--- config.mk ---
export PLATFORM = ihp-sg13g2
export DESIGN_NAME = ram_stream_reader
export DESIGN_NICKNAME = d
export VERILOG_FILES = /design/src/rtl/ram_stream_reader_pkg.sv /design/src/rtl/ram_stream_reader_fifo.sv /design/src/rtl/ram_stream_reader.sv
export SDC_FILE = /design/constraint.sdc
export NUM_CORES = 1
export LEC_CHECK = 0
export ABC_AREA = 1
export BUFFER_PORTS_ARGS = -buffer_cell sg13g2_buf_2
export CAP_MARGIN = 5
export CORE_ASPECT_RATIO = 1.2
export CORE_MARGIN = 22
export CORE_UTILIZATION = 55
export DETAILED_ROUTE_END_ITERATION = 10
export HOLD_SLACK_MARGIN = 0.08
export PLACE_DENSITY = 0.8
export SYNTH_ARGS = -nofsm -noshare
export SYNTH_HDL_FRONTEND = slang
export SYNTH_SLANG_ARGS = --single-unit
--- constraint.sdc ---
create_clock -name clk -period 1.4 [get_ports clk]
set_input_delay 0 -clock clk [delete_from_list [all_inputs] [get_ports clk]]
set_output_delay 0 -clock clk [all_outputs]
set_load 0.01 [all_outputs]
--- src/rtl/ram_stream_reader_pkg.sv ---
// Shared types and sizing for the RAM stream reader.
package ram_stream_reader_pkg;

    typedef enum logic [1:0] {
        IDLE  = 2'd0,
        READ  = 2'd1,
        DRAIN = 2'd2
    } state_e;

    localparam int unsigned SKID_DEPTH = 2;
    localparam int unsigned OCC_W      = $clog2(SKID_DEPTH + 1);

endpackage

--- src/rtl/ram_stream_reader_fifo.sv ---
// Two-entry output skid buffer; a push into a full buffer with a pop reuses the popped slot.
module ram_stream_reader_fifo
    import ram_stream_reader_pkg::*;
#(
    parameter int unsigned DATA_WIDTH = 8
) (
    input  logic                  clk,
    input  logic                  reset,
    input  logic                  clear,
    input  logic                  push,
    input  logic [DATA_WIDTH-1:0] pushData,
    input  logic                  pop,
    output logic [DATA_WIDTH-1:0] headData,
    output logic [OCC_W-1:0]      occupancy
);

    logic [DATA_WIDTH-1:0] mem_q [SKID_DEPTH];
    logic                  wr_ptr_q;
    logic                  rd_ptr_q;
    logic [OCC_W-1:0]      count_q;

    always_ff @(posedge clk) begin
        if (reset || clear) begin
            mem_q[0] <= '0;
            mem_q[1] <= '0;
            wr_ptr_q <= 1'b0;
            rd_ptr_q <= 1'b0;
            count_q  <= '0;
        end else begin
            if (push) begin
                mem_q[wr_ptr_q] <= pushData;
                wr_ptr_q        <= ~wr_ptr_q;
            end
            if (pop) begin
                rd_ptr_q <= ~rd_ptr_q;
            end
            count_q <= count_q + OCC_W'(push) - OCC_W'(pop);
        end
    end

    assign headData  = mem_q[rd_ptr_q];
    assign occupancy = count_q;

endmodule

--- src/rtl/ram_stream_reader.sv ---
// Walks a RAM address range and streams the words out with valid/ready backpressure.
// Optional RAM_STREAM_READER_ABORT_EN adds an abort input that cancels a transfer.
module ram_stream_reader
    import ram_stream_reader_pkg::*;
#(
    parameter int unsigned DATA_WIDTH = 8,
    parameter int unsigned ADDR_WIDTH = 6
) (
    input  logic                  clk,
    input  logic                  reset,
    input  logic                  start,
    input  logic [ADDR_WIDTH-1:0] baseAddr,
    input  logic [ADDR_WIDTH:0]   length,
`ifdef RAM_STREAM_READER_ABORT_EN
    input  logic                  abort,
`endif
    output logic [ADDR_WIDTH-1:0] read_addr,
    input  logic [DATA_WIDTH-1:0] q,
    output logic [DATA_WIDTH-1:0] outData,
    output logic                  outValid,
    input  logic                  outReady,
    output logic                  busy,
    output logic                  done
);

    localparam int unsigned CNT_W  = ADDR_WIDTH + 1;
    localparam int unsigned LOAD_W = OCC_W + 1;

    state_e                state_q;
    logic [ADDR_WIDTH-1:0] read_addr_q;
    logic [CNT_W-1:0]      remaining_q;
    logic                  inflight_q;
    logic                  busy_q;
    logic                  done_q;

    logic [OCC_W-1:0]      occupancy;
    logic [LOAD_W-1:0]     load_c;
    logic                  pop_c;
    logic                  issue_c;
    logic                  abort_c;

`ifdef RAM_STREAM_READER_ABORT_EN
    assign abort_c = abort && (state_q != IDLE);
`else
    assign abort_c = 1'b0;
`endif

    // Words that will occupy the buffer once everything in flight has landed.
    assign pop_c   = outValid && outReady;
    assign load_c  = LOAD_W'(occupancy) + LOAD_W'(inflight_q) - LOAD_W'(pop_c);
    assign issue_c = (state_q == READ) && (remaining_q != '0) && !abort_c
                     && (load_c < LOAD_W'(SKID_DEPTH));

    always_ff @(posedge clk) begin
        if (reset) begin
            state_q     <= IDLE;
            read_addr_q <= '0;
            remaining_q <= '0;
            inflight_q  <= 1'b0;
            busy_q      <= 1'b0;
            done_q      <= 1'b0;
        end else begin
            done_q     <= 1'b0;
            inflight_q <= issue_c;
            if (issue_c) begin
                read_addr_q <= read_addr_q + ADDR_WIDTH'(1);
                remaining_q <= remaining_q - CNT_W'(1);
            end
            case (state_q)
                IDLE: begin
                    if (start) begin
                        if (length == '0) begin
                            done_q <= 1'b1;
                        end else begin
                            state_q     <= READ;
                            busy_q      <= 1'b1;
                            read_addr_q <= baseAddr;
                            remaining_q <= length;
                        end
                    end
                end
                READ: begin
                    if (issue_c && (remaining_q == CNT_W'(1))) begin
                        state_q <= DRAIN;
                    end
                end
                DRAIN: begin
                    // Last word is the only one left and it is leaving now.
                    if (!inflight_q && (occupancy == OCC_W'(1)) && pop_c) begin
                        state_q <= IDLE;
                        busy_q  <= 1'b0;
                        done_q  <= 1'b1;
                    end
                end
                default: state_q <= IDLE;
            endcase
            if (abort_c) begin
                state_q    <= IDLE;
                busy_q     <= 1'b0;
                inflight_q <= 1'b0;
            end
        end
    end

    ram_stream_reader_fifo #(
        .DATA_WIDTH (DATA_WIDTH)
    ) u_fifo (
        .clk       (clk),
        .reset     (reset),
        .clear     (abort_c),
        .push      (inflight_q && !abort_c),
        .pushData  (q),
        .pop       (pop_c),
        .headData  (outData),
        .occupancy (occupancy)
    );

    assign outValid  = (occupancy != '0);
    assign read_addr = read_addr_q;
    assign busy      = busy_q;
    assign done      = done_q;

endmodule

# Yosys cells after proc, flatten, opt, wreduce, memory -nomap -nowiden
# Memory sizes are Yosys's and may differ from the RTL's. A register that Yosys moved wholly into a read port is not among the register bits.
# Cells that the tools add are included.
dict set report word_totals {
  regBits 22
  mem_bits_rw 16
  elab_cells 73
  memories 1
}
dict set report op_classes {
  addsub 6
  order_cmp 1
  n_eq_ne 8
  muxes 31
  bitwise_logic 2
  reduce_logical 15
}
# name words width read_ports rd_clocked_by_memory_dff wr line_no
set memory_table {}
lappend memory_table {u_fifo.mem_q 2 8 1 1 2 ram_stream_reader_fifo.sv:17} ;# logic [DATA_WIDTH-1:0] mem_q [SKID_DEPTH];
# op count
set op_table {}
lappend op_table {{$mux 7} 4}
lappend op_table {{$mux 6} 4}
lappend op_table {{$mux 1} 15}
lappend op_table {{$mux 2} 4}
lappend op_table {{$mux 8} 1}
lappend op_table {{$reduce_and 4->1} 2}
lappend op_table {{$reduce_or 8->1} 1}
lappend op_table {{$eq 7x1->1 const B} 1}
lappend op_table {{$logic_not 7->1} 1}
lappend op_table {{$reduce_bool 7->1} 1}
lappend op_table {{$sub 7x1->7 const B} 1}
lappend op_table {{$add 6x1->6 const B} 1}
lappend op_table {{$logic_and 1x1->1} 6}
lappend op_table {{$ne 2x2->1 const B} 3}
lappend op_table {{$pmux 2 s3} 1}
lappend op_table {{$eq 2x1->1 const B} 2}
lappend op_table {{$pmux 1 s2} 2}
lappend op_table {{$reduce_bool 2->1} 2}
lappend op_table {{$add 2x1->3} 1}
lappend op_table {{$lt 3x2->1 const B} 1}
lappend op_table {{$sub 3x1->3} 1}
lappend op_table {{$add 2x1->2} 1}
lappend op_table {{$eq 2x2->1 const B} 1}
lappend op_table {{$logic_not 2->1} 1}
lappend op_table {{other kinds (4)} 5}

# Longest topological paths before layout
# Gate-level depths: netlist of the first run.
dict set report depth {
  depth_word 9
  mapped_depth 11
  mapped_depth_nobuf 11
}

# Hierarchy
# Synthesis of the first run repeated with hierarchy kept, for this count alone.
dict set report hier_totals {
  cells_unflattened 256
  area_unflattened_um2 3719.5
}
# module instances cells_per_inst area_each_um2 seq_area_each_um2
set modules_own_cells {}
lappend modules_own_cells {ram_stream_reader 1 138 1936.0 881.8}
lappend modules_own_cells {ram_stream_reader_fifo 1 118 1783.6 1028.8}

# Worst setup path before layout of the first run
# OpenSTA, ideal clock, no wires.
dict set report synth_path {
  path_type {reg2reg}
  from {register u_fifo.count_q[0] (netlist: u_fifo.occupancy[0])}
  to {register remaining_q[5]}
  setup_time_ns 0.124
  arrival_time_ns 1.052
  setup_slack_ns 0.224
  stages_incl_launch_ff 11
  n_path_buf 0
  synth_period_minus_slack_ns 1.176
  cell_sequence {dfrbpq_1 inv_4 nand3_1 nand2_2 a21oi_2 nand3_1 nor3_2 nand4_1 nand2_1 nand2_2 a21oi_2}
}
dict set report synth_between {
  elab_chain_len 9
  word_cells_on_any_way 10
  cone_classes {add/sub (2); order compare (1); mux (4); reduce/logical (3)}
}
# element line_no
set synth_rtl {}
lappend synth_rtl {{from (decl)} ram_stream_reader_fifo.sv:20} ;# logic [OCC_W-1:0] count_q;
lappend synth_rtl {{from (signal assigned)} ram_stream_reader_fifo.sv:37} ;# count_q <= count_q + OCC_W'(push) - OCC_W'(pop);
lappend synth_rtl {{parallel branches: the longest is 2 deep, another holds $add 2x1->3} --}
lappend synth_rtl {{$sub 3x1->3 *} ram_stream_reader.sv:50} ;# assign load_c = LOAD_W'(occupancy) + LOAD_W'(inflight_q) - LOAD_W'(pop_c);
lappend synth_rtl {{$lt 3x2->1 *} ram_stream_reader.sv:52} ;# && (load_c < LOAD_W'(SKID_DEPTH));
lappend synth_rtl {{$logic_and 1x1->1 *} ram_stream_reader.sv:52}
lappend synth_rtl {{$mux 7 *} ram_stream_reader.sv:65} ;# if (issue_c) begin
lappend synth_rtl {{$mux 7} ram_stream_reader.sv:72} ;# if (length == '0) begin
lappend synth_rtl {{$mux 7} ram_stream_reader.sv:71} ;# if (start) begin
lappend synth_rtl {{$mux 7 *} ram_stream_reader.sv:69} ;# case (state_q)
lappend synth_rtl {{to (signal assigned)} ram_stream_reader.sv:67} ;# remaining_q <= remaining_q - CNT_W'(1);
lappend synth_rtl {{to (signal assigned)} ram_stream_reader.sv:78} ;# remaining_q <= length;
lappend synth_rtl {{to (decl)} ram_stream_reader.sv:31} ;# logic [CNT_W-1:0] remaining_q;
# Mark *: on every way between the ends.
# A chain may end at the register's enable or synchronous reset.

# Final worst setup path of the first run
dict set report layout_path {
  from {input length[5]}
  to {register remaining_q[6]}
}
dict set report layout_between {
  elab_chain_len 4
}
# element line_no
set layout_rtl {}
lappend layout_rtl {{from (decl)} ram_stream_reader.sv:13} ;# input logic [ADDR_WIDTH:0] length,
lappend layout_rtl {{$logic_not 7->1} ram_stream_reader.sv:72}
lappend layout_rtl {{$mux 7} ram_stream_reader.sv:72}
lappend layout_rtl {{$mux 7} ram_stream_reader.sv:71}
lappend layout_rtl {{$mux 7} ram_stream_reader.sv:69}
# No other way between the ends.

==> results of run 1 <==
[tightest hold or removal path, stage by stage]
cell and delay [ns]:
buf_2 0.08, nand2_1 0.05, xor2_1 0.10, nor2_1 0.04
[final cells by class]
cell class / count / share of cell area (%)
clock buffer: 9 / 2.747
sequential: 39 / 40.21
clock inverter: 1 / 0.1145
timing repair buffer: 77 / 17.59
multi-input combinational: 153 / 28.88
inverter: 37 / 4.502
tie: 39 / 5.952
[through the flow]
stage          util, %  power, mW  std cells  TNS (ns)
5_1_grt          74.97      2.485        355  -0.01359
3_3_place_gp     66.02      1.864        316         0
3_5_place_dp     66.02      1.871        316         0
4_1_cts          73.83      2.387        348         0
2_1_floorplan        -      1.779        275         0
6_report         74.97      2.389        355         0
[cell usage after synthesis]
library cell and number:
a21oi_2 2, nand3_1 11, tiehi 1, nand4_1 1, nor3_1 4, xnor2_1 4
nand2_2 2, nor2_2 1, nand2b_1 2, xor2_1 2, inv_4 2, inv_2 1
a21oi_1 19, a21o_1 2, nor2b_1 2, dfrbpq_1 39, nor2_1 9, nor3_2 2
buf_1 7, nand2_1 52, o21ai_1 34, and2_1 1, inv_1 34, nor4_1 3
[kinds of logic (layout without fill, tap and decap cells)]
group | after synthesis | count (layout) | synth area share, %
AOI/OAI and AO/OA | 57 | 57 | 15.13
and+or+nand+nor | 90 | 90 | 20.72
buffers and inverters | 44 | 124 | 7.487
DFF | 39 | 39 | 54.00
xor gates and xnor gates | 6 | 6 | 2.462
other | 1 | 39 | 0.2051
[flip-flops by register name, indices dropped and copies added, names as in the netlist, named ones only]
signal and flops:
remaining_q 7, done 1, read_addr 6, u_fifo.rd_ptr_q 1, u_fifo.wr_ptr_q 1, busy 1
inflight_q 1, u_fifo.occupancy 2, state_q 2, u_fifo.mem_q 16
[final timing paths]
| path | end | slack [ns] | startpoint |
|---|---|---|---|
| setup / recovery | remaining_q[6]$_SDFF_PP0_ | 0.11 | length[5] |
| setup reg to reg | remaining_q[5]$_SDFF_PP0_ | 0.11 | u_fifo.occupancy[0]$_SDFF_PP0_ |
| hold / removal | u_fifo.rd_ptr_q$_SDFFE_PP0P_ | 0.09 | outReady |
| hold reg to reg | u_fifo.mem_q[1][2]$_SDFFCE_PN0P_ | 0.29 | u_fifo.mem_q[1][2]$_SDFFCE_PN0P_ |
[routing by layer]
layer,vias to the layer above,GRT usage [%],part of all wire [%]
Metal5,-,0,0
Metal4,0,0,2.4
Metal3,35,8.045,36
Metal2,772,19.14,62
Metal1,987,-,-
[power groups by stage]
stage / combinational (mW) / sequential [mW] / clock, mW
floorplan: 0.150 / 1.63 / 0
global placement: 0.231 / 1.63 / 0
detailed placement: 0.236 / 1.63 / 0
CTS: 0.275 / 1.62 / 0.496
global route: 0.323 / 1.62 / 0.541
finish: 0.290 / 1.62 / 0.481
[what timing repair did]
action,4_1_cts,5_1_grt
resized for setup,0,4
setup endpoints to repair,0,11
hold buffers,22,0
hold endpoints to repair,33,0
setup buffers,0,7
==> metrics.yaml, run 1 <==
cts_root_buffer: "buf_4"
worstRegToRegCells: 10
hold_viol: 0
worst_slack_ns: 0.1100
cts_buffer_depth: 2
wl_per_cell_um: 19.19
cp_slowest_cell: "dlygate4sd3_1"
cts_tree: "done"
well_tap_count: 0
cts_sinks: 39
seqPwrFrac_pct: 67.7
slew_violations: 0
min_period_ns: 1.290
worstMarginPinSlew_ns: 0.3424
ys_seq_elements: 39
dpl-instance-area_mm2: 0.004188
intPower_mw: 1.961
drt_wl_total_um: 6814
timing.hold.ws_ns: 0.09254
die_h_um: 131.9
die_x_um: 117.2
via_per_inst: 5.054
combPwrFrac_pct: 12.1
critPathKind: "primary input to flip-flop"
syn_to_final_growth_pct: 34.41
p_switching_mw: 0.4280
crit_required_ns: 1.50
fillers: 292
pre_cts_slack_ns: 0.04711
hp-class: "primary input to flip-flop"
drive_gt1_share_pct: 18.59
synth.top_cell.area_share_pct: 54.00
initial_core_util_pct: 55.78
drt-metal2-wl_um: 4192
final_min_period_over_clock_period_pct: 92.14
dieArea_mm2: 0.01546
p_sw_share_pct: 17.92
path_buf_inv: 5
clockPowerShare_pct: 20.1
final_cell_mix: "nand2_1, buf_2, tiehi"
max_slew_margin_pct: 86.35
max_stage_delay_ns: 0.38
worstPathMaxFanout: 7
vias: 1794
peakVddDrop_uv: 5444
crit_top_cell: "buf_2"
synth_top_area_cell: "dfrbpq_1"
stdcell_area_mm2: 0.004756
dp_hpwl_um: 4981
drt_pass1_iterations: 4
synth_cell_types: 24
clk_pin_slew_ns: 0.04
worst_path_dominant_cell_family: "buffers and inverters"
insertion_delay_ns: 0.23
diodes: 0
crit_chain: "dlygate4sd3_1 > buf_2 > nor4_1 > inv_1 > nor4_2 > nor2_1 > inv_2 > buf_2 > nand3_1 > a21oi_1"
multi_input_area_mm2: 0.001374
gp_congestion: 0.5202
syn_area_mm2: 0.003538
io_pins: 42
synth-seq-area-share_pct: 54.00
dr.first_iter.drc_count: 74
seqCellArea_mm2: 0.001912
cts_max_level: 3
drv_fanout: 0
syn_inst: 237
coreArea_mm2: 0.006343
cp.arrival_ns: 1.39
rows: 23
status: "complete, no violations"
yosys-top-cells-area: "dfrbpq_1, nand2_1, o21ai_1"
ant_nets: 0
setup_viol: 0
synth_area_per_cell_um2: 14.93
ys_warn_count: 1
drc: 0
cp_num_cells: 10
metal4WireLength_um: 165
maxCapViolCount: 0
track_usage_pct: 6.420
port_buffers: 41
finClkSkew_ns: 0.005384
power_density_mw_per_mm2: 502.3
cts_buffers: 9
nets: 381
grt_pass1_vias: 1779
hold_depth: 4
cp-end-kind: "flip-flop"
grt-ovfl-total: 0
maxClockFrequency_ghz: 0.7752
layout_commonest_cell: "nand2_1"
cellLeakagePower_nw: 127.8
wl_metal3_um: 2457
grt_max_degree: 9
grt_pass1_wl_um: 10810
worstSetupStartpointType: "primary input"
antenna_found_initial: 0
Power figures use the tool's default switching activity.
==> run 2, diff against run 1 <==
--- a/config.mk
+++ b/config.mk
@@ -13,7 +13,7 @@
 export CORE_UTILIZATION = 55
 export DETAILED_ROUTE_END_ITERATION = 10
 export HOLD_SLACK_MARGIN = 0.08
-export PLACE_DENSITY = 0.8
+export PLACE_DENSITY = 0.81
 export SYNTH_ARGS = -nofsm -noshare
 export SYNTH_HDL_FRONTEND = slang
 export SYNTH_SLANG_ARGS = --single-unit
==> metrics.yaml, run 2 (synthesis results as in run 1) <==
cts_buffer_depth: 2  # unchanged
layout_commonest_cell: "nand2_1"
via_per_inst: 5.096  # +0.83%
seqCellArea_mm2: 0.001912  # unchanged
hold_viol: 0  # unchanged
antenna_found_initial: 0  # unchanged
grt_max_degree: 9  # unchanged
hp-class: "primary input to flip-flop"
nets: 382  # +0.26%
cts_tree: "done"
syn_to_final_growth_pct: 34.77
multi_input_area_mm2: 0.001381  # +0.53%
vias: 1814  # +1.1%
fillers: 292  # unchanged
stdcell_area_mm2: 0.004768  # +0.27%
clk_pin_slew_ns: 0.05  # about the same
drt_wl_total_um: 6814  # unchanged
dpl-instance-area_mm2: 0.004200  # +0.30%
cts_max_level: 3  # unchanged
die_h_um: 131.9  # unchanged
coreArea_mm2: 0.006343  # unchanged
final_min_period_over_clock_period_pct: 92.36  # +0.22 points
status: "complete, no violations"
top_layer: "Metal4"
setup_viol: 0  # unchanged
diodes: 0  # unchanged
final_cell_mix: "nand2_1, buf_2, tiehi"
drt-metal2-wl_um: 4250  # +1.4%
largest_register_ffs: 16  # unchanged
cts_sinks: 39  # unchanged
worstMarginPinSlew_ns: 0.3545  # +0.01216 ns
regMostFlops: "u_fifo.mem_q"
rsz0062_at_grt: "false"
cts_root_buffer: "buf_4"
drive_gt1_share_pct: 18.26  # -0.33 points
maxCapViolCount: 0  # unchanged
crit_required_ns: 1.51  # about the same
grt-ovfl-total: 0  # unchanged
drv_fanout: 0  # unchanged
dp.cells: 318  # +0.63%
cp-end-kind: "flip-flop"
r2r_setup_slack_ns: 0.11  # about the same
rows: 23  # unchanged
peakVddDrop_uv: 6450  # +18%
grt_pass1_vias: 1741  # -2.1%
critPathKind: "flip-flop to flip-flop"
metal4WireLength_um: 142  # -14%
drc: 0  # unchanged
insertion_delay_ns: 0.22  # about the same
max_slew_margin_pct: 85.86  # -0.48 points
cellLeakagePower_nw: 127.5  # -0.25%
wl_metal3_um: 2420  # -1.5%
cp.arrival_ns: 1.40  # about the same
port_buffers: 41  # unchanged
track_usage_pct: 6.294  # -0.13 points
drt_pass1_iterations: 4  # unchanged
initial_core_util_pct: 55.78  # unchanged
worstSetupStartpointType: "flip-flop"
min_period_ns: 1.293  # +0.003037 ns
maxClockFrequency_ghz: 0.7734  # -0.23%
dieArea_mm2: 0.01546  # unchanged
gp_congestion: 0.5188  # -0.27%
dp_hpwl_um: 5099  # +2.4%
slew_violations: 0  # unchanged
wl_per_cell_um: 19.14  # -0.28%
power_density_mw_per_mm2: 502.9  # +0.10%
cts_buffers: 9  # unchanged
finalNonFillerCells: 356  # +0.28%
dr.first_iter.drc_count: 107  # +45%
grt_pass1_wl_um: 10760  # -0.54%
io_pins: 42  # unchanged
finClkSkew_ns: 0.008110  # +0.002726 ns
well_tap_count: 0  # unchanged
tns_ns: 0  # unchanged
ant_nets: 0  # unchanged
die_x_um: 117.2  # unchanged
worstPathMaxFanout: 5  # -2
## run 2: changes by cell type in the layout (fill, tap and decap cells not counted), sizes merged
cell | before | now
buf | 64 | 65
## run 2: per-stage QoR
step	util, %	setup slack [ns]	hold WS [ns]	total power, mW
2_1_floorplan	-	0.2239	0.09939	1.779
5_1_grt	75.17	0.002859	0.1149	2.488
3_5_place_dp	66.22	0.07111	0.1651	1.875
3_3_place_gp	66.22	0.1349	0.1634	1.865
6_report	75.17	0.1070	0.09259	2.398
4_1_cts	74.03	0.03676	0.08327	2.394
## run 2: report_power, final
group	total, mW	internal (mW)	switching [mW]
registers	1.61	1.59	0.0254
logic	0.293	0.133	0.160
clock network	0.490	0.238	0.252
## run 2: timing repair
| action | CTS | global route |
|---|---|---|
| hold endpoints to repair | 32 | 0 |
| hold buffers | 22 | 0 |
| setup buffers | 0 | 6 |
| resized for setup | 0 | 5 |
| endpoints found under the setup margin | 0 | 10 |
## run 2: final timing paths
kind | startpoint | to | cells past startpoint
setup / recovery | u_fifo.occupancy[0]$_SDFF_PP0_ | remaining_q[5]$_SDFF_PP0_ | 11
hold / removal | outReady | flip-flop | 4
setup reg to reg | u_fifo.occupancy[0]$_SDFF_PP0_ | remaining_q[5]$_SDFF_PP0_ | 11
hold reg to reg | u_fifo.mem_q[1][1]$_SDFFCE_PN0P_ | u_fifo.mem_q[1][1]$_SDFFCE_PN0P_ | 2
## run 2: critical path, cell delays in order (launching register included)
cell and delay (ns):
dfrbpq_2 0.20, inv_4 0.03, nand3_1 0.04, nand2_2 0.07, a21oi_2 0.12, nand3_1 0.17
nor3_2 0.19, nand3_1 0.16, nand2_1 0.06, nand2_1 0.06, nand2_2 0.04, a21oi_2 0.05
## run 2: layout make-up
type / count / area share [%]
Clock buffer: 9 / 2.740
Tie cell: 39 / 5.936
Multi-Input combinational cell: 153 / 28.96
Clock inverter: 1 / 0.1142
Timing Repair Buffer: 78 / 17.66
Sequential cell: 39 / 40.11
Inverter: 37 / 4.490
## run 2: routing by layer
layer | track usage (%) | vias to the layer above
Metal2 | 18.27 | 786
Metal4 | 0 | 0
Metal5 | 0 | -
Metal3 | 8.253 | 39
Metal1 | - | 989
==> run 3, diff against run 2 <==
--- a/config.mk
+++ b/config.mk
@@ -10,10 +10,11 @@
 export CAP_MARGIN = 5
 export CORE_ASPECT_RATIO = 1.2
 export CORE_MARGIN = 22
-export CORE_UTILIZATION = 55
+export CORE_UTILIZATION = 56
+export CTS_BUF_LIST = sg13g2_buf_8
 export DETAILED_ROUTE_END_ITERATION = 10
 export HOLD_SLACK_MARGIN = 0.08
-export PLACE_DENSITY = 0.81
+export PLACE_DENSITY = 0.83
 export SYNTH_ARGS = -nofsm -noshare
 export SYNTH_HDL_FRONTEND = slang
 export SYNTH_SLANG_ARGS = --single-unit
==> metrics.yaml, run 3 (synthesis results as in run 1) <==
crit_chain: "inv_4 > nand3_1 > nand2_2 > a21oi_2 > nand3_1 > nor3_2 > nand3_1 > nand2_1 > nand2_1 > a21oi_1"
coreArea_mm2: 0.006027  # -5.0%
worst_slack_ns: 0.05460  # -0.05236 ns
grt-ovfl-total: 0  # unchanged
cts_tree: "done"
max_stage_delay_ns: 0.20  # about the same
diodes: 0  # unchanged
ant_nets: 0  # unchanged
io_pins: 42  # unchanged
power_density_mw_per_mm2: 549.4  # +9.3%
well_tap_count: 0  # unchanged
peakVddDrop_uv: 8920  # +38%
worst_path_dominant_cell_family: "simple AND/OR/NAND/NOR gates"
crit_required_ns: 1.44  # -0.07 ns
worstRegToRegCells: 10  # -1
finClkSkew_ns: 0.002679  # -0.005431 ns
setup_viol: 0  # unchanged
via_per_inst: 5.172  # +1.5%
maxClockFrequency_ghz: 0.7433  # -3.9%
grt_pass1_vias: 1697  # -2.5%
regMostFlops: "u_fifo.mem_q"
r2r_end: "remaining_q[4]$_SDFF_PP0_"
dieArea_mm2: 0.01528  # -1.2%
nets: 380  # -0.52%
rsz0062_at_grt: "true"
dp_hpwl_um: 5116  # +0.34%
drt_wl_total_um: 6905  # +1.3%
endpoint: "remaining_q[4]$_SDFF_PP0_"
status: "complete, no violations"
hold_viol: 0  # unchanged
cp-end-kind: "flip-flop"
power_mw: 2.657  # +11%
die_h_um: 131.1  # -0.60%
syn_to_final_growth_pct: 36.72
setup.worst_path.start: "u_fifo.occupancy[0]$_SDFF_PP0_"
port_buffers: 41  # unchanged
cts_buffer_depth: 2  # unchanged
wl_per_cell_um: 19.51  # +1.9%
path_buf_inv: 1  # unchanged
insertion_delay_ns: 0.17  # -0.05 ns
initial_core_util_pct: 58.70  # +2.9 points
worstPathMaxFanout: 5  # unchanged
cp_slowest_cell: "dfrbpq_2"
track_usage_pct: 6.341  # +0.048 points
dr.first_iter.drc_count: 79  # -26%
cts_max_level: 3  # unchanged
die_x_um: 116.6  # -0.56%
critPathKind: "flip-flop to flip-flop"
drc: 0  # unchanged
clk_pin_slew_ns: 0.03  # -0.02 ns
cts_sinks: 39  # unchanged
drive_gt1_share_pct: 18.64  # +0.39 points
worstMarginPinSlew_ns: 0.3380  # -0.01657 ns
max_slew_margin_pct: 86.52  # +0.66 points
layout_commonest_cell: "nand2_1"
min_period_ns: 1.345  # +0.05236 ns
cts_buffers: 9  # unchanged
crit_top_cell: "nand3_1"
pre_cts_slack_ns: 0.05281  # -0.01830 ns
r2r_setup_slack_ns: 0.05  # -0.05 ns
grt_max_degree: 9  # unchanged
cp_num_cells: 10  # -1
gp_congestion: 0.5219  # +0.60%
drt_pass1_iterations: 4  # unchanged
final_min_period_over_clock_period_pct: 96.10  # +3.7 points
worstSetupStartpointType: "flip-flop"
r2r-start: "u_fifo.occupancy[0]$_SDFF_PP0_"
cp.arrival_ns: 1.38  # -0.02 ns
cts_root_buffer: "buf_8"
final_cell_mix: "nand2_1, buf_2, tiehi"
cellLeakagePower_nw: 107.4  # -16%
rows: 22  # -4.3%
maxCapViolCount: 0  # unchanged
largest_register_ffs: 16  # unchanged
drv_fanout: 0  # unchanged
grt_pass1_wl_um: 10560  # -1.9%
hp-class: "primary input to flip-flop"
slew_violations: 0  # unchanged
antenna_found_initial: 0  # unchanged
vias: 1831  # +0.94%
[run 3: changes by cell type in the layout (fill, tap and decap cells not counted)]
| cell | delta |
|---|---|
| buf_4 | -8 |
| nor4_1 | +1 |
| nand2_1 | -1 |
| buf_1 | -2 |
| buf_8 | +9 |
| nor2_2 | +1 |
| buf_2 | -1 |
| nand2_2 | +1 |
| nor2_1 | -1 |
| nor4_2 | -1 |
[run 3: stage by stage]
stage	util, %	cells	hold WS (ns)	instance area, um^2	setup TNS [ns]
finish	80.25	354	0.1534	4837	0
global route	80.25	354	0.1719	4837	-0.1134
CTS	79.05	348	0.1417	4765	0
detailed placement	69.48	316	0.1675	4188	0
global placement	69.48	316	0.1657	4188	0
floorplan	-	275	0.09939	3814	0
[run 3: report_power, final]
group          total [mW]  internal (mW)  switching, mW
clock               0.741          0.473          0.268
sequential           1.62           1.59         0.0273
combinational       0.295          0.135          0.160
total                2.66           2.20          0.455
[run 3: layer usage]
metal	vias to the layer above	global-route usage (%)	wire length [um]
Metal5	-	0	0
Metal4	0	0	429
Metal3	66	7.883	2434
Metal2	776	18.97	4041
Metal1	989	-	-
[run 3: cell type report]
class,instances,area (um^2)
Sequential cell,39,1912
Inverter,37,214.1
Clock inverter,1,5.443
Fill cell,249,1190
Tie cell,39,283.0
Timing Repair Buffer,76,832.8
Multi-Input combinational cell,153,1377
Clock buffer,9,212.3
[run 3: worst min-delay path, cell delays in order]
cell	delay [ns]
buf_2	0.09
nand2_1	0.05
xor2_1	0.10
nor2_1	0.04
[run 3: how the worst min path moves through the flow]
stage / start / cells past startpoint / end
2_1_floorplan: q[0] / 2 / u_fifo.mem_q[0][0]$_SDFFCE_PN0P_
3_3_place_gp: reset / 2 / inflight_q$_SDFF_PP0_
3_5_place_dp: reset / 2 / u_fifo.occupancy[1]$_SDFF_PP0_
4_1_cts: outReady / 4 / u_fifo.rd_ptr_q$_SDFFE_PP0P_
5_1_grt: outReady / 5 / u_fifo.occupancy[0]$_SDFF_PP0_
6_report: outReady / 4 / u_fifo.rd_ptr_q$_SDFFE_PP0P_
[run 3: timing repair]
| item | 4_1_cts | 5_1_grt |
|---|---|---|
| hold endpoints to repair | 32 | 0 |
| gates resized for setup | 0 | 6 |
| endpoints found under the setup margin | 0 | 12 |
| setup buffers | 0 | 6 |
| hold buffers | 22 | 0 |
